`config.mk`:
```
export PLATFORM = ihp-sg13g2
export DESIGN_NAME = traffic_phase_scheduler
export DESIGN_NICKNAME = d
export VERILOG_FILES = /design/src/rtl/traffic_pkg.sv /design/src/rtl/phase_timer.sv /design/src/rtl/traffic_phase_scheduler.sv
export SDC_FILE = /design/constraint.sdc
export NUM_CORES = 1
export LEC_CHECK = 0
export ABC_AREA = 1
export BUFFER_PORTS_ARGS = -buffer_cell sg13g2_buf_2
export CELL_PAD_IN_SITES_DETAIL_PLACEMENT = 2
export CELL_PAD_IN_SITES_GLOBAL_PLACEMENT = 2
export CORE_MARGIN = 25
export CORE_UTILIZATION = 35
export CTS_CLUSTER_SIZE = 4
export DETAILED_ROUTE_END_ITERATION = 6
export GPL_ROUTABILITY_DRIVEN = 1
export PLACE_DENSITY_LB_ADDON = 0.1
export SLEW_MARGIN = 20
export SYNTH_ARGS = -nofsm -noshare
export SYNTH_HDL_FRONTEND = slang
export SYNTH_SLANG_ARGS = --single-unit
```
`constraint.sdc`:
```
create_clock -name clk -period 2.5 [get_ports clk]
set_input_delay 0.25 -clock clk [delete_from_list [all_inputs] [get_ports clk]]
set_output_delay 0.25 -clock clk [all_outputs]
set_load 0.05 [all_outputs]
```
`src/rtl/traffic_pkg.sv`:
```
// Shared types for the crossroad phase scheduler: lamp encodings, the
// phase-state enum, the round-robin grant pointer and two small helpers.
package traffic_pkg;

    localparam logic [2:0] LIGHT_RED    = 3'b100;
    localparam logic [2:0] LIGHT_YELLOW = 3'b010;
    localparam logic [2:0] LIGHT_GREEN  = 3'b001;

    typedef enum logic [2:0] {
        ST_ALL_RED,
        ST_A_GREEN,
        ST_A_YELLOW,
        ST_B_GREEN,
        ST_B_YELLOW,
        ST_PED_WALK
    } phase_t;

    // Who was granted last; the round-robin search starts just after it.
    typedef enum logic [1:0] {
        GRANT_A,
        GRANT_B,
        GRANT_PED
    } grant_t;

    typedef struct packed {
        logic [2:0] a;
        logic [2:0] b;
        logic       walk;
    } lamp_t;

    // Lamp pattern shown while a given phase is active.
    function automatic lamp_t decode_lamps(phase_t p);
        lamp_t l;
        l.a    = LIGHT_RED;
        l.b    = LIGHT_RED;
        l.walk = 1'b0;
        case (p)
            ST_A_GREEN:  l.a    = LIGHT_GREEN;
            ST_A_YELLOW: l.a    = LIGHT_YELLOW;
            ST_B_GREEN:  l.b    = LIGHT_GREEN;
            ST_B_YELLOW: l.b    = LIGHT_YELLOW;
            ST_PED_WALK: l.walk = 1'b1;
            default:     l.walk = 1'b0;
        endcase
        return l;
    endfunction

    // First pending requester after the last grant in A -> B -> PED order;
    // with nothing pending the intersection defaults to road A.
    function automatic phase_t rr_select(grant_t last, logic pa, logic pb, logic pp);
        phase_t sel;
        sel = ST_A_GREEN;
        case (last)
            GRANT_A: begin
                if (pb)      sel = ST_B_GREEN;
                else if (pp) sel = ST_PED_WALK;
                else         sel = ST_A_GREEN;
            end
            GRANT_B: begin
                if (pp)      sel = ST_PED_WALK;
                else if (pa) sel = ST_A_GREEN;
                else if (pb) sel = ST_B_GREEN;
                else         sel = ST_A_GREEN;
            end
            default: begin
                if (pa)      sel = ST_A_GREEN;
                else if (pb) sel = ST_B_GREEN;
                else if (pp) sel = ST_PED_WALK;
                else         sel = ST_A_GREEN;
            end
        endcase
        return sel;
    endfunction

endpackage

```
`src/rtl/phase_timer.sv`:
```
// 4-bit loadable down-counter that parks at zero; drives the countdown
// display and tells the scheduler when the current phase has expired.
module phase_timer #(
    parameter logic [3:0] RESET_VAL = 4'd0
) (
    input  logic       clk,
    input  logic       rst,
    input  logic       i_load,
    input  logic [3:0] i_load_val,
    output logic [3:0] o_count,
    output logic       o_zero
);

    logic [3:0] r_count;

    // Load on phase entry or emergency hold, otherwise count down and stop at 0.
    always_ff @(posedge clk or posedge rst) begin
        // NOTE: clocked state uses non-blocking (<=) so every register samples pre-edge values.
        if (rst)
            r_count <= RESET_VAL;
        else if (i_load)
            r_count <= i_load_val;
        else if (r_count != 4'd0)
            r_count <= r_count - 4'd1;
    end

    assign o_count = r_count;
    assign o_zero  = (r_count == 4'd0);

endmodule

```
`src/rtl/traffic_phase_scheduler.sv`:
```
// Demand-actuated phase scheduler: latches road/pedestrian requests, grants
// A, B and the walk phase round-robin, and lets emergency vehicles preempt.
module traffic_phase_scheduler
    import traffic_pkg::*;
#(
    parameter int GREEN_T  = 8,
    parameter int YELLOW_T = 3,
    parameter int ALLRED_T = 2,
    parameter int WALK_T   = 6
) (
    input  logic       clk,
    input  logic       rst_a,
    input  logic       req_a,
    input  logic       req_b,
    input  logic       req_ped,
    input  logic [1:0] emerg,
    output logic [2:0] A_lights,
    output logic [2:0] B_lights,
    output logic       ped_walk,
    output logic [3:0] num_out
);

    localparam logic [3:0] GREEN_M1  = 4'(GREEN_T - 1);
    localparam logic [3:0] YELLOW_M1 = 4'(YELLOW_T - 1);
    localparam logic [3:0] ALLRED_M1 = 4'(ALLRED_T - 1);
    localparam logic [3:0] WALK_M1   = 4'(WALK_T - 1);

    phase_t     r_state;
    grant_t     r_last;
    lamp_t      r_lamps;
    logic       r_pend_a;
    logic       r_pend_b;
    logic       r_pend_ped;

    phase_t     w_next_state;
    logic       w_load;
    logic [3:0] w_load_val;
    logic [3:0] w_count;
    logic       w_zero;
    logic       w_emerg_a;
    logic       w_emerg_b;
    logic       w_enter_a;
    logic       w_enter_b;
    logic       w_enter_ped;

    // Countdown value shown on the first cycle of each phase.
    function automatic logic [3:0] phase_len_m1(phase_t p);
        case (p)
            ST_A_GREEN, ST_B_GREEN:   return GREEN_M1;
            ST_A_YELLOW, ST_B_YELLOW: return YELLOW_M1;
            ST_PED_WALK:              return WALK_M1;
            default:                  return ALLRED_M1;
        endcase
    endfunction

    // Road A wins when both emergency bits are raised.
    assign w_emerg_a = emerg[0];
    assign w_emerg_b = emerg[1] & ~emerg[0];

    phase_timer #(
        .RESET_VAL (ALLRED_M1)
    ) u_timer (
        .clk        (clk),
        .rst        (rst_a),
        .i_load     (w_load),
        .i_load_val (w_load_val),
        .o_count    (w_count),
        .o_zero     (w_zero)
    );

    // Next-phase selection and timer reload decisions.
    always_comb begin
        // NOTE: every output of this block gets a default first so no latch is inferred.
        w_next_state = r_state;
        w_load       = 1'b0;
        w_load_val   = 4'd0;
        case (r_state)
            ST_ALL_RED: begin
                if (w_zero) begin
                    if (w_emerg_a)      w_next_state = ST_A_GREEN;
                    else if (w_emerg_b) w_next_state = ST_B_GREEN;
                    else                w_next_state = rr_select(r_last, r_pend_a, r_pend_b, r_pend_ped);
                end
            end
            ST_A_GREEN: begin
                if (w_emerg_a) begin
                    w_load     = 1'b1;
                    w_load_val = GREEN_M1;
                end else if (w_emerg_b || (w_zero && (r_pend_b || r_pend_ped))) begin
                    w_next_state = ST_A_YELLOW;
                end
            end
            ST_B_GREEN: begin
                if (w_emerg_b) begin
                    w_load     = 1'b1;
                    w_load_val = GREEN_M1;
                end else if (w_emerg_a || (w_zero && (r_pend_a || r_pend_ped))) begin
                    w_next_state = ST_B_YELLOW;
                end
            end
            ST_A_YELLOW, ST_B_YELLOW: begin
                if (w_zero) w_next_state = ST_ALL_RED;
            end
            ST_PED_WALK: begin
                if (w_zero || w_emerg_a || w_emerg_b) w_next_state = ST_ALL_RED;
            end
            default: w_next_state = ST_ALL_RED;
        endcase
        if (w_next_state != r_state) begin
            w_load     = 1'b1;
            w_load_val = phase_len_m1(w_next_state);
        end
    end

    assign w_enter_a   = (w_next_state == ST_A_GREEN)  && (r_state != ST_A_GREEN);
    assign w_enter_b   = (w_next_state == ST_B_GREEN)  && (r_state != ST_B_GREEN);
    assign w_enter_ped = (w_next_state == ST_PED_WALK) && (r_state != ST_PED_WALK);

    // Phase register, last-grant pointer and registered lamp outputs.
    always_ff @(posedge clk or posedge rst_a) begin
        if (rst_a) begin
            r_state <= ST_ALL_RED;
            r_last  <= GRANT_PED;
            r_lamps <= decode_lamps(ST_ALL_RED);
        end else begin
            r_state <= w_next_state;
            r_lamps <= decode_lamps(w_next_state);
            if (w_enter_a)        r_last <= GRANT_A;
            else if (w_enter_b)   r_last <= GRANT_B;
            else if (w_enter_ped) r_last <= GRANT_PED;
        end
    end

    // Request latches: entry into the served phase beats a same-cycle request,
    // and a request for the phase already being served is ignored.
    always_ff @(posedge clk or posedge rst_a) begin
        if (rst_a) begin
            r_pend_a   <= 1'b0;
            r_pend_b   <= 1'b0;
            r_pend_ped <= 1'b0;
        end else begin
            r_pend_a   <= w_enter_a   ? 1'b0 : (r_pend_a   | (req_a   && (r_state != ST_A_GREEN)));
            r_pend_b   <= w_enter_b   ? 1'b0 : (r_pend_b   | (req_b   && (r_state != ST_B_GREEN)));
            r_pend_ped <= w_enter_ped ? 1'b0 : (r_pend_ped | (req_ped && (r_state != ST_PED_WALK)));
        end
    end

    assign A_lights = r_lamps.a;
    assign B_lights = r_lamps.b;
    assign ped_walk = r_lamps.walk;
    assign num_out  = w_count;

endmodule

```
==> key figures, run 1 <==
Outcome
  • Outcome: completed

Layout
  • Layout fillers: 350
  • Antenna cells: 0
  • Final Net Count: 165
  • Layout cell share with drive strength beyond 1: 24.84%
  • Layout area overhead: 13.24%
  • Final instance area: 0.002110 mm2

Global routing
  • Largest net degree at the start of global routing: 9
  • Initial antenna violation count: 0
  • Gr usage total: 4.273%
  • Vias in the first global route: 1046
  • Global route total overflow: 0
  • First-pass GRT wire length: 7.135 mm

Timing
  • Slew Limit Fails: 0
  • Final setup fails: 0
  • Max_slew headroom: 90.56%
  • Slew @ Worst Pin: 0.2367 ns
  • Final worst path period need: 1.583 ns
  • FMAX: 631.8 MHz
  • Unrepaired setup endpoints after global routing: no
  • Max-fanout violation count: 0
  • Fin Setup TNS: 0 ns
  • Max Clock Skew: 0.004655 ns
  • Final hold vios: 0
  • Part of the cycle the worst path needs: 63.32%

Placed design
  • RePlAce Congestion: 0.4657
  • Port Buffers: 17
  • Hpwl dp: 3.553 mm
  • DP Area: 0.002032 mm2

Setup path
  • Crit-path leading delay family: simple AND/OR/NAND/NOR gates
  • Bufs and invs on worst path: 1
  • WP data arrival: 1.66 ns
  • Slowest stage delay, CP: 0.23 ns
  • CP max stage cell: dfrbpq_1
  • Crit Path Class: flop to flop
  • Crit path launch type: flop
  • Cell mode on critical path: nor2_2
  • Worst EP required: 2.58 ns
  • Critical-path cell list: inv_4, nand3_1, nor2_2, nand2_1, nor3_2, nor2_2, nand3_1, nand2_2, nor2_2, nand2_1, a21oi_1, nor2_1
  • Setup crit end kind: flop
  • Largest fanout on the critical path: 6

Power and ir drop
  • P per Cell Area: 598.7 mW/mm2
  • Lkg Pwr: 179.1 nW
  • VDD IR max: 6115 uV

Synthesis
  • Synth top area cells: dfrbpq_1 (50%), nand2_1 (7.0%), inv_1 (6.4%)
  • Seq/Total Area, Yosys: 49.95%
  • Yosys top cell area share: 49.95%
  • Cell Area, Synth: 0.001863 mm2
  • Cells after Synth: 132
  • Top post-synthesis cells by count: inv_1 (22), dfrbpq_1 (19), nand2_1 (18)
  • Total of warnings raised by yosys: 1
  • Post-Syn Nets: 139
  • Mean Syn Cell Area: 14.12 um2
  • #FFs+latches synth: 19
  • Unique masters post-synth: 21
  • Post-synth top area cell: dfrbpq_1
  • Most numerous cell in the Yosys netlist: inv_1
  • Main synth FF type: dfrbpq_1

Routing
  • DRT Pass-1 Iters: 3
  • Wire per inst: 28.45 um
  • # DRC: 0
  • Post-route ant nets: 0
  • Via Count: 885
  • Drt total wl: 4.466 mm
  • Drt via density: 5.637
  • Violation count after the first detailed-routing iteration: 46

Die
  • Die H: 123.0 um
  • Die ar.: 0.01512 mm2
  • Well Taps: 0
  • Initial Util: 37.79%
  • Die Wd: 123.0 um
  • CORE AREA: 0.004932 mm2
  • Io pins: 18
  • FP Rows: 18

Worst hold path
  • Hold Crit Class: input pin to flop

Clock network
  • Postcts setup bufs: 0
  • Clock root buffer master: buf_4
  • Clock Tree Buf Depth: 2
  • CTS sink count: 19
  • Clock Latency Late Sink: 0.20 ns
  • CTS tree: built
  • CTS HTree Levels: 2
  • TritonCTS Buffers: 5
  • CTS hold repair buffers: 0
  • Clk pin slew, worst setup/hold paths: 0.04 ns
  • PostCTS Resize Cnt: 0

Flow run
  • Max cap viols: 0
where the power goes:
part	switching [mW]	total [mW]	internal, mW
logic	0.357	0.514	0.157
clock network	0.0794	0.154	0.0749
registers	0.0461	0.595	0.549
total	0.483	1.26	0.780
worst reg2reg max path, stage delays in order, from the launching register on:
cell and delay [ns]:
dfrbpq_1 0.23, inv_4 0.03, nand3_1 0.13, nor2_2 0.19, nand2_1 0.10, nor3_2 0.15, nor2_2 0.11, nand3_1 0.08
nand2_2 0.07, nor2_2 0.11, nand2_1 0.12, a21oi_1 0.10, nor2_1 0.05
sequential cells by signal, indices dropped and copies added, names as in the netlist:
name	flops
u_timer.o_count	4
A_lights	3
r_pend_ped	1
r_pend_b	1
ped_walk	1
r_state	3
r_pend_a	1
r_last	2
B_lights	3
area by class of cell:
type	instances	area, um2	area share (%)
Timing Repair Buffer	19	168.7	7.997
Inverter	26	152.4	7.223
Multi-Input combinational cell	87	780.2	36.97
Clock inverter	1	5.443	0.2580
Clock buffer	5	72.58	3.439
Sequential cell	19	930.8	44.11
layer usage:
metal	global-route usage [%]	up-vias	routed length, um
Metal2	11.52	403	2694
Metal4	0	0	27
Metal3	6.194	5	1744
Metal1	-	477	-
Metal5	0	-	0
placed cells by master (no fill, tap or decap), types with 2 or more instances in the layout:
cell type	instances
nor3_2	2
buf_1	2
nor2b_1	3
dfrbpq_1	19
and2_1	2
a21oi_1	7
nor2_2	5
buf_4	5
inv_1	23
nand2_1	18
nand3_1	13
o21ai_1	3
a22oi_1	2
nor3_1	5
nand2_2	5
nor2_1	16
buf_2	17
inv_2	3
nand2b_1	2
cell families after synthesis:
family	after synthesis	share of synthesized area, %
flops	19	49.95
buf+inv	26	8.179
compound gates	14	7.494
xor+xnor	1	0.7790
simple gates	72	33.59
worst paths after layout:
check	from	to	slack [ns]	cells after the start
max	u_timer.o_count[2]	u_timer.o_count[1]	0.92	12
min in group asynchronous	rst_a	B_lights[2]	0.33	2
max in group asynchronous	rst_a	u_timer.o_count[3]	1.86	3
min	req_a	r_pend_a	0.24	3
max reg2reg	u_timer.o_count[2]	u_timer.o_count[1]	0.92	12
min reg2reg	r_last[1]	r_last[1]	0.32	2
per-stage QoR:
stage / hold slack (ns) / std cells / utilization [%] / setup WS [ns] / total power, mW
6_report: 0.2403 / 157 / 42.79 / 0.9171 / 1.263
5_1_grt: 0.2496 / 157 / 42.79 / 0.7521 / 1.347
4_1_cts: 0.2403 / 157 / 42.79 / 0.9170 / 1.274
3_5_place_dp: 0.3076 / 151 / 41.21 / 0.9289 / 1.117
3_3_place_gp: 0.2977 / 151 / 41.21 / 0.9757 / 1.092
2_1_floorplan: 0.2777 / 132 / - / 1.144 / 0.9601
Power figures use the tool's default switching activity.
==> run 2, diff against run 1 <==
==> constraint.sdc (replaced) <==
create_clock -name clk -period 1.65 [get_ports clk]
set_input_delay 0.165 -clock clk [delete_from_list [all_inputs] [get_ports clk]]
set_output_delay 0.165 -clock clk [all_outputs]
set_load 0.05 [all_outputs]
==> run 2 against run 1 <==
Clock skew is 0.00095 ns lower; non-clock buffer count is 8 higher; critical endpoint unchanged; combinational power increased by 55%; largest power group unchanged; worst setup slack got worse by 0.77 ns; power rose by 52%; register-to-register slack worse by 0.77 ns; highest routed layer unchanged; core utilization is 1.2 points higher.
==> key figures, run 2 (synthesis gave the netlist of run 1 again) <==
Clock network
  • Clk pin slew, worst setup/hold paths: 0.04 ns (about the same)
  • CTS sink count: 19 (unchanged)
  • CTS hold repair buffers: 0 (unchanged)
  • CTS tree: built
  • CTS HTree Levels: 2 (unchanged)
  • TritonCTS Buffers: 5 (unchanged)
  • Clock Tree Buf Depth: 2 (unchanged)
  • Clock root buffer master: buf_4
  • Clock Latency Late Sink: 0.19 ns (about the same)

Die
  • Die H: 123.0 um (unchanged)
  • FP Rows: 18 (unchanged)
  • Well Taps: 0 (unchanged)
  • Initial Util: 37.79% (unchanged)
  • Die ar.: 0.01512 mm2 (unchanged)
  • Io pins: 18 (unchanged)
  • Die Wd: 123.0 um (unchanged)
  • CORE AREA: 0.004932 mm2 (unchanged)

Setup path
  • Crit-path leading delay family: simple AND/OR/NAND/NOR gates
  • CP Launch Point: u_timer.o_count[1]
  • Levels on crit path: 13 (+1)
  • Crit Path Class: flop to flop
  • Setup crit end kind: flop
  • Worst reg2reg path depth: 13 (+1)
  • Critical-path cell list: inv_2, nand3_1, nor2_2, buf_1, a21oi_1, nor2_2, nand3_1, nand2_1, nand3_1, nor2_2, nand2_1, a21oi_1, nor2_1
  • Worst EP required: 1.72 ns (-0.86 ns)
  • CP max stage cell: dfrbpq_1
  • Crit path capture: u_timer.o_count[1]
  • Reg2Reg Setup Slack: 0.14 ns (-0.77 ns)
  • Bufs and invs on worst path: 2 (+1)
  • FF-to-FF Start: u_timer.o_count[1]
  • WP data arrival: 1.57 ns (-0.09 ns)
  • Reg-to-Reg End: u_timer.o_count[1]
  • Slowest stage delay, CP: 0.23 ns (about the same)
  • Largest fanout on the critical path: 5 (-1)
  • Crit path launch type: flop

Layout
  • Layout cell share with drive strength beyond 1: 23.64% (-1.2 points)
  • Layout fillers: 342 (-2.3%)
  • Footprint of the multi-input gates: 780.2 um2 (unchanged)
  • Layout area overhead: 16.36%
  • Most common cell after layout, fill and taps aside: inv_1
  • Reg area: 930.8 um2 (unchanged)
  • Most frequent cells in the layout: inv_1 (23), dfrbpq_1 (19), nand2_1 (18)
  • Antenna cells: 0 (unchanged)
  • Final Net Count: 173 (+4.8%)
  • Util after Layout: 43.97% (+1.2 points)
  • Max reg flops: 4 (unchanged)
  • Final non-filler cell total: 165 (+5.1%)

Global routing
  • Largest net degree at the start of global routing: 9 (unchanged)
  • Global route total overflow: 0 (unchanged)
  • First-pass GRT wire length: 6.609 mm (-7.4%)
  • Vias in the first global route: 992 (-5.2%)
  • Initial antenna violation count: 0 (unchanged)
  • Gr usage total: 3.933% (-0.34 points)

Timing
  • Final hold vios: 0 (unchanged)
  • Max Clock Skew: 0.003704 ns (-0.0009514 ns)
  • Final worst path period need: 1.505 ns (-0.07767 ns)
  • Slew Limit Fails: 0 (unchanged)
  • Slew @ Worst Pin: 0.2398 ns (+0.003135 ns)
  • Final setup fails: 0 (unchanged)
  • Part of the cycle the worst path needs: 91.22% (+28 points)
  • Max-fanout violation count: 0 (unchanged)
  • Max_slew headroom: 90.44% (-0.12 points)
  • FMAX: 664.4 MHz (+5.2%)

Routing
  • Post-route ant nets: 0 (unchanged)
  • Violation count after the first detailed-routing iteration: 41 (-11%)
  • # DRC: 0 (unchanged)
  • Drt via density: 5.467 (-3.0%)
  • Wire per inst: 26.35 um (-7.4%)
  • Via Count: 902 (+1.9%)
  • DRT Pass-1 Iters: 4 (+1)
  • Drt total wl: 4.347 mm (-2.7%)

Flow run
  • Max cap viols: 0 (unchanged)

Placed design
  • DP Cell Count: 152 (+0.66%)
  • RePlAce Congestion: 0.4661 (about the same)
  • Port Buffers: 17 (unchanged)
  • Hpwl dp: 3.559 mm (+0.17%)

Worst hold path
  • Hold Crit Class: input pin to flop

Power and ir drop
  • VDD IR max: 8553 uV (+40%)
  • Lkg Pwr: 178.0 nW (-0.62%)
  • Pwr Total: 1.916 mW (+52%)
  • P per Cell Area: 883.5 mW/mm2 (+48%)

Outcome
  • Outcome: completed
run 2: cell types whose count changed in the layout (fill, tap and decap cells not counted):
cell,previous run,this run
buf_1,2,10
run 2: worst min path at each step:
stage	start	end	depth (start not counted)
after detailed placement	r_last[0]	r_last[0]	1
after global routing	req_a	r_pend_a	3
final	req_a	r_pend_a	3
after floorplan	r_pend_b	r_pend_b	2
after CTS	req_a	r_pend_a	3
after global placement	r_last[1]	r_last[1]	2
run 2: per-layer routing:
layer | up-vias | wire length (um) | share of wire, % | track usage, %
Metal1 | 497 | - | - | -
Metal2 | 401 | 2595 | 60 | 10.26
Metal3 | 4 | 1723 | 40 | 5.964
Metal4 | 0 | 28 | 0.64 | 0
Metal5 | - | 0 | 0 | 0
run 2: tightest hold or removal path, cell delays in order:
cell and delay (ns):
buf_2 0.06, nand2_1 0.03, a22oi_1 0.06
run 2: what timing repair did:
action,4_1_cts,5_1_grt
resized for setup,0,0
hold endpoints to repair,0,0
setup endpoints to repair,0,4
setup buffers,0,7
run 2: cell type report:
class                   instances  share of cell area, %
inverters                      26                  7.029
multi-input cells              87                  35.98
clock buffers                   5                  3.347
flip-flops and latches         19                  42.93
repair buffers                 27                  10.46
clock inverters                 1                 0.2510
run 2: report_power, final:
part,switching (mW),internal [mW]
Sequential,0.0688,0.832
Combinational,0.537,0.260
Clock,0.104,0.113
Total,0.710,1.21
run 2: through the flow:
step | setup TNS (ns) | setup WS [ns] | area, um2 | hold slack [ns]
6_report | 0 | 0.1448 | 2168 | 0.1663
4_1_cts | 0 | 0.05915 | 2117 | 0.1607
3_3_place_gp | 0 | 0.1460 | 2039 | 0.2970
2_1_floorplan | 0 | 0.2940 | 1863 | 0.2777
3_5_place_dp | 0 | 0.06247 | 2039 | 0.3074
5_1_grt | -0.009057 | -0.009057 | 2168 | 0.1606
